**src/rtl/cnn_pkg.sv**
```systemverilog
// Shared constants for the convolution layer controller:
// FSM encoding and default pass geometry.
package cnn_pkg;

  localparam int DEPTH_DEF   = 16;
  localparam int TAPS_DEF    = 3;
  localparam int MAC_LAT_DEF = 2;

  localparam logic [2:0] ST_IDLE    = 3'd0;
  localparam logic [2:0] ST_LOAD    = 3'd1;
  localparam logic [2:0] ST_COMPUTE = 3'd2;
  localparam logic [2:0] ST_DRAIN   = 3'd3;
  localparam logic [2:0] ST_DONE    = 3'd4;

  function automatic int n_reads(input int depth, input int taps);
    return depth - taps + 1;
  endfunction

endpackage

```
**src/rtl/conv_layer_ctrl_valid_delay_line.sv**
```systemverilog
// Valid shift register matching the MAC pipeline depth;
// advances every cycle, clr empties it in one edge.
module valid_delay_line #(
  parameter int MAC_LAT = 2
) (
  input  logic clk,
  input  logic rst_n,
  input  logic clr,
  input  logic d,
  output logic q
);

  logic [MAC_LAT-1:0] sh_q;
  logic [MAC_LAT-1:0] sh_d;

  always_comb begin
    sh_d = '0;
    if (!clr) begin
      sh_d[0] = d;
      for (int i = 1; i < MAC_LAT; i++) begin
        sh_d[i] = sh_q[i-1];
      end
    end
  end

  always_ff @(posedge clk or negedge rst_n) begin
    if (!rst_n) begin
      sh_q <= '0;
    end else begin
      sh_q <= sh_d;
    end
  end

  assign q = sh_q[MAC_LAT-1];

endmodule

```
**src/rtl/conv_layer_ctrl.sv**
```systemverilog
// Layer-pass sequencer: loads DEPTH samples, issues the
// sliding-window reads, tracks results through the MAC.
module conv_layer_ctrl
  import cnn_pkg::*;
#(
  parameter int DEPTH   = DEPTH_DEF,
  parameter int TAPS    = TAPS_DEF,
  parameter int MAC_LAT = MAC_LAT_DEF
) (
  input  logic       clk,
  input  logic       rst_n,
  input  logic       Start,
  input  logic       Abort,
  input  logic       InValid,
  input  logic       Pause,
  output logic       CntStart,
  output logic       WrEn,
  output logic       ReadEn,
  output logic       OutValid,
  output logic [3:0] OutIndex,
  output logic       Busy,
  output logic       Done
);

  localparam int CW = $clog2(DEPTH + 1);
  localparam logic [CW-1:0] LD_LAST = CW'(DEPTH - 1);
  localparam logic [CW-1:0] RD_LAST =
    CW'(n_reads(DEPTH, TAPS) - 1);

  logic [2:0]    state_q, state_d;
  logic [CW-1:0] ld_q, ld_d;
  logic [CW-1:0] rd_q, rd_d;
  logic [CW-1:0] idx_q, idx_d;
  logic          kill;
  logic          ov;

  assign kill = Abort && (state_q != ST_IDLE);

  always_comb begin
    state_d  = state_q;
    ld_d     = ld_q;
    rd_d     = rd_q;
    idx_d    = idx_q;
    CntStart = 1'b0;
    WrEn     = 1'b0;
    ReadEn   = 1'b0;
    case (state_q)
      ST_IDLE: begin
        // rst_n gate keeps this Mealy pulse low in reset
        if (Start && !Abort && rst_n) begin
          CntStart = 1'b1;
          state_d  = ST_LOAD;
          ld_d     = '0;
          rd_d     = '0;
        end
      end
      ST_LOAD: begin
        WrEn = InValid;
        if (InValid) begin
          ld_d = ld_q + 1'b1;
          if (ld_q == LD_LAST) state_d = ST_COMPUTE;
        end
      end
      ST_COMPUTE: begin
        ReadEn = !Pause;
        if (!Pause) begin
          rd_d = rd_q + 1'b1;
          if (rd_q == RD_LAST) state_d = ST_DRAIN;
        end
      end
      ST_DRAIN: begin
        // last result leaving the line means it is empty
        if (ov && idx_q == RD_LAST) state_d = ST_DONE;
      end
      ST_DONE: begin
        state_d = ST_IDLE;
      end
      default: begin
        state_d = ST_IDLE;
      end
    endcase
    if (CntStart) begin
      idx_d = '0;
    end else if (ov) begin
      idx_d = idx_q + 1'b1;
    end
    if (kill) begin
      state_d = ST_IDLE;
      ld_d    = '0;
      rd_d    = '0;
      idx_d   = '0;
    end
  end

  always_ff @(posedge clk or negedge rst_n) begin
    if (!rst_n) begin
      state_q <= ST_IDLE;
      ld_q    <= '0;
      rd_q    <= '0;
      idx_q   <= '0;
    end else begin
      state_q <= state_d;
      ld_q    <= ld_d;
      rd_q    <= rd_d;
      idx_q   <= idx_d;
    end
  end

  valid_delay_line #(
    .MAC_LAT (MAC_LAT)
  ) u_dly (
    .clk   (clk),
    .rst_n (rst_n),
    .clr   (kill),
    .d     (ReadEn),
    .q     (ov)
  );

  assign OutValid = ov;
  assign OutIndex = 4'(idx_q);
  assign Busy     = (state_q != ST_IDLE);
  assign Done     = (state_q == ST_DONE);

endmodule

```
**config.mk**
```make
export PLATFORM = ihp-sg13g2
export DESIGN_NAME = conv_layer_ctrl
export DESIGN_NICKNAME = d
export VERILOG_FILES = /design/src/rtl/cnn_pkg.sv /design/src/rtl/conv_layer_ctrl_valid_delay_line.sv /design/src/rtl/conv_layer_ctrl.sv
export SDC_FILE = /design/constraint.sdc
export NUM_CORES = 1
export LEC_CHECK = 0
export CAP_MARGIN = 10
export CORE_AREA = 18 18 81 84
export DETAILED_ROUTE_END_ITERATION = 16
export DIE_AREA = 0 0 99 102
export DONT_BUFFER_PORTS = 1
export PLACE_DENSITY = 0.66
export SLEW_MARGIN = 10
export SYNTH_ARGS = -nofsm -noshare
export SYNTH_HDL_FRONTEND = slang
export SYNTH_SLANG_ARGS = --single-unit
```
**constraint.sdc**
```tcl
create_clock -name clk -period 1.1 [get_ports clk]
set_input_delay 0.055 -clock clk [delete_from_list [all_inputs] [get_ports clk]]
set_output_delay 0.055 -clock clk [all_outputs]
set_load 0.03 [all_outputs]
```
==> impl_summary.txt <==
----------------------------------------------------
[Critical path]
  Worst setup EP type ... register
  Worst Path Max Fanout ... 6
  Delay of the slowest critical-path stage ... 0.25 ns
  Type of the worst setup path ... reg -> reg
  Highest-delay cell along the critical path ... sg13g2_dfrbpq_1
  Worst endpoint required time ... ~1.2 ns
  Most prevalent standard cell on the critical path ... sg13g2_o21ai_1
  Critical Path Start Type ... register
  CP Data Arrival Time ... roughly 1.1 ns
  Cells along the critical path ... buf_1, nand2b_1, a21o_1, o21ai_1, o21ai_1, o21ai_1
  R2R setup slack ... ~0.08 ns

[Floorplanning]
  Std-Cell Rows ... 17
  Initial Util ... 0.486
  IO Pins ... 16
  Die extent in x ... 99 um
  Die outline area ... 10,100 um^2
  Std-Cell Core Area ... 4010 um^2
  Die Height ... 102 um
  Number of tap instances ... 0

[Place]
  Number of placed instances, taps included ... 125
  HPWL after detailed placement ... 2240 um
  Total placed instance area ... 1980 um^2
  Final weighted congestion in routability-driven placement ... 0.487
  Setup slack at placement ... 0.0981 ns
  IO buf count ... 0

[Run]
  Max-capacitance violation count ... 0

[Clock network]
  Number of clock sinks ... 20
  Source-to-sink clock delay at the later pin of the worst-skew pair ... 0.19 ns
  Clock transition at the registers of the reported paths ... 0.06 ns
  H-tree depth ... 2
  Clock buffer count from CTS ... 5
  Clock Root Buffer ... sg13g2_buf_2
  Maximum buffer depth of the clock tree ... 2
  Clock tree from TritonCTS ... built

[Detailed routing]
  Wire length reported by the detailed router ... 3190 um
  Post-DR vias/cell ... 6.29
  Remaining design rule violation count ... 0
  Pre-antenna DRT Iters ... 4
  Per-cell routed wire length ... between 20 and 25 um
  Number of nets with antenna violations after detailed routing ... 0
  Iter 0 DRT Violations ... 71
  Via count ... about 860

[Global route]
  Wire length of the first global-routing pass ... 5180 um
  Via count of the first global-routing pass ... 880
  Initial antenna violation count ... 0
  Total congestion overflow after global routing ... 0
  Largest net degree at the start of global routing ... 21
  Total Routing Usage GR ... 0.0469

[Timing]
  Setup repair after global routing missed its margin ... no
  Fmax ... slightly below 1000 MHz
  Remaining max-slew budget at the tightest pin ... 0.893
  Final Max Tran Viols ... 0
  Slew at the pin closest to its max-slew limit ... 0.268 ns
  Number of hold-slack violations in the final timing report ... 0
  Part of the cycle the worst path needs ... 0.926
  Clock tree skew after final layout ... 0.00587 ns
  Final Setup Violations ... 0
  Final critical path time including I/O delays and setup ... around 1 ns
  Post-route worst setup slack ... 0.0819 ns
  Pins over their fanout limit ... 0
  Fin Setup TNS ... 0 ns

[Outcome]
  Outcome ... completed

[Yosys]
  Number of synthesis warnings ... 1
  Number of library cell types mapped by synthesis ... 25
  Syn Nets ... 124
  Fraction of synthesized cell area taken by the top area cell type ... 0.502
  Per-instance average area after synthesis ... ~17 um^2
  Proportion of synthesized chip area in sequential cells ... 0.502
  Cells after synthesis ... ~120
  Cell taking the most area after synthesis ... sg13g2_dfrbpq_1
  Flops & latches, synth ... 20
  Post-synthesis instance area ... between 1500 and 2000 um^2
  Largest cells by area after synthesis ... sg13g2_dfrbpq_1 (50%), sg13g2_nor2_1 (5.2%), sg13g2_xor2_1 (5.2%), sg13g2_o21ai_1 (5.1%), sg13g2_nand2_1 (3.3%)

[Layout]
  Area of all placed cells without fillers ... 2100 um^2
  Number of nets in the finished design ... 144
  Commonest cells after routing, fill and taps aside ... sg13g2_dfrbpq_1 (20), sg13g2_buf_1 (15), sg13g2_nor2_1 (14)
  Number of cells in the finished layout apart from fillers ... 136
  Most common library cell in the layout ignoring fill and taps ... sg13g2_dfrbpq_1
  Relative area change from synthesis to final layout ... 7.91%
  Fill cell total of the finished layout ... 225
  Final antenna diode count ... 0
  Share of cells above drive strength 1 ... 0.103

[Power]
  Maximum ir drop on the vdd rail ... 4860 uV
  Pwr dens ... 745 nW/um^2
  Leakage power of the design ... ~0.13 uW
  Overall Power ... 1570 uW

[Min path]
  Hold Path Class ... in -> reg

----------------------------------------------------
[cell usage after synthesis, drive strengths merged]
| master | count |
|---|---|
| nand2 | 9 |
| a21o | 2 |
| inv | 2 |
| and3 | 2 |
| and4 | 2 |
| xor2 | 7 |
| nor2 | 17 |
| dfrbpq | 20 |
| nand3 | 5 |
| nor3 | 4 |
| buf | 7 |
| xnor2 | 3 |
| and2 | 4 |
| a21oi | 6 |
| nor2b | 3 |
| nand4 | 6 |
| o21ai | 11 |
| nand3b | 1 |
| nand2b | 7 |
[area by class of cell]
cell class | count | area (um^2) | share of cell area
flip-flops and latches | 20 | 980 | 0.466
multi-input cells | 89 | 887 | 0.422
repair buffers | 20 | 181 | 0.0862
clock buffers | 5 | 45.4 | 0.0216
inverters | 2 | 10.9 | 0.00517
[metrics by stage]
step | hold slack, ns | utilization
after floorplan | 0.152 | -
after global placement | 0.161 | 0.494
after detailed placement | 0.161 | 0.494
after CTS | 0.0515 | 0.518
after global routing | 0.0365 | 0.525
final | 0.0637 | 0.525
[metal layers]
metal / wire (um) / share of wire / global-route usage
Metal5: 0 / 0 / 0
Metal4: 86 / 0.027 / 0
Metal3: 1390 / 0.44 / 0.0728
Metal2: 1700 / 0.54 / 0.119
[repair_timing]
item                                    4_1_cts  5_1_grt
resized for setup                             0        2
endpoints found under the setup margin        0        6
setup buffers                                 0        0
hold endpoints to repair                     22        0
hold buffers                                  3        0
[flip-flops by register name (all words and copies together), names as in the netlist]
| signal | count |
|---|---|
| rd_q | 5 |
| idx_q | 5 |
| u_dly.sh_q | 2 |
| state_q | 3 |
| ld_q | 5 |
[report_power, final]
part	total, uW	internal [uW]	switching, uW
logic	260	91.5	169
clock network	237	90.5	147
registers	1070	1030	35.7
total	1570	1220	351
[worst paths after layout]
path,depth (start not counted),end,start
max in group asynchronous,2,ld_q[4],rst_n
setup reg to reg,6,ld_q[3],state_q[0]
min in group asynchronous,2,idx_q[2],rst_n
setup / recovery,6,ld_q[3],state_q[0]
hold / removal,2,state_q[1],Abort
hold reg to reg,1,u_dly.sh_q[1],u_dly.sh_q[0]
[critical path, delay by kind of cell, from the launching register on]
| kind | cells | cell delay (ns) |
|---|---|---|
| DFF | 1 | 0.25 |
| buffers and inverters | 1 | 0.16 |
| AOI/OAI and AO/OA | 4 | 0.41 |
| and+or+nand+nor | 1 | 0.08 |
[logic make-up after synthesis]
kind of cell / after synthesis / synth area share
AND/OR/NAND/NOR: 60 / 0.287
flip-flops: 20 / 0.502
AO/OA/AOI/OAI: 19 / 0.0921
XOR/XNOR: 10 / 0.0744
buffers and inverters: 9 / 0.0447
(Power assumes the default switching activity.)
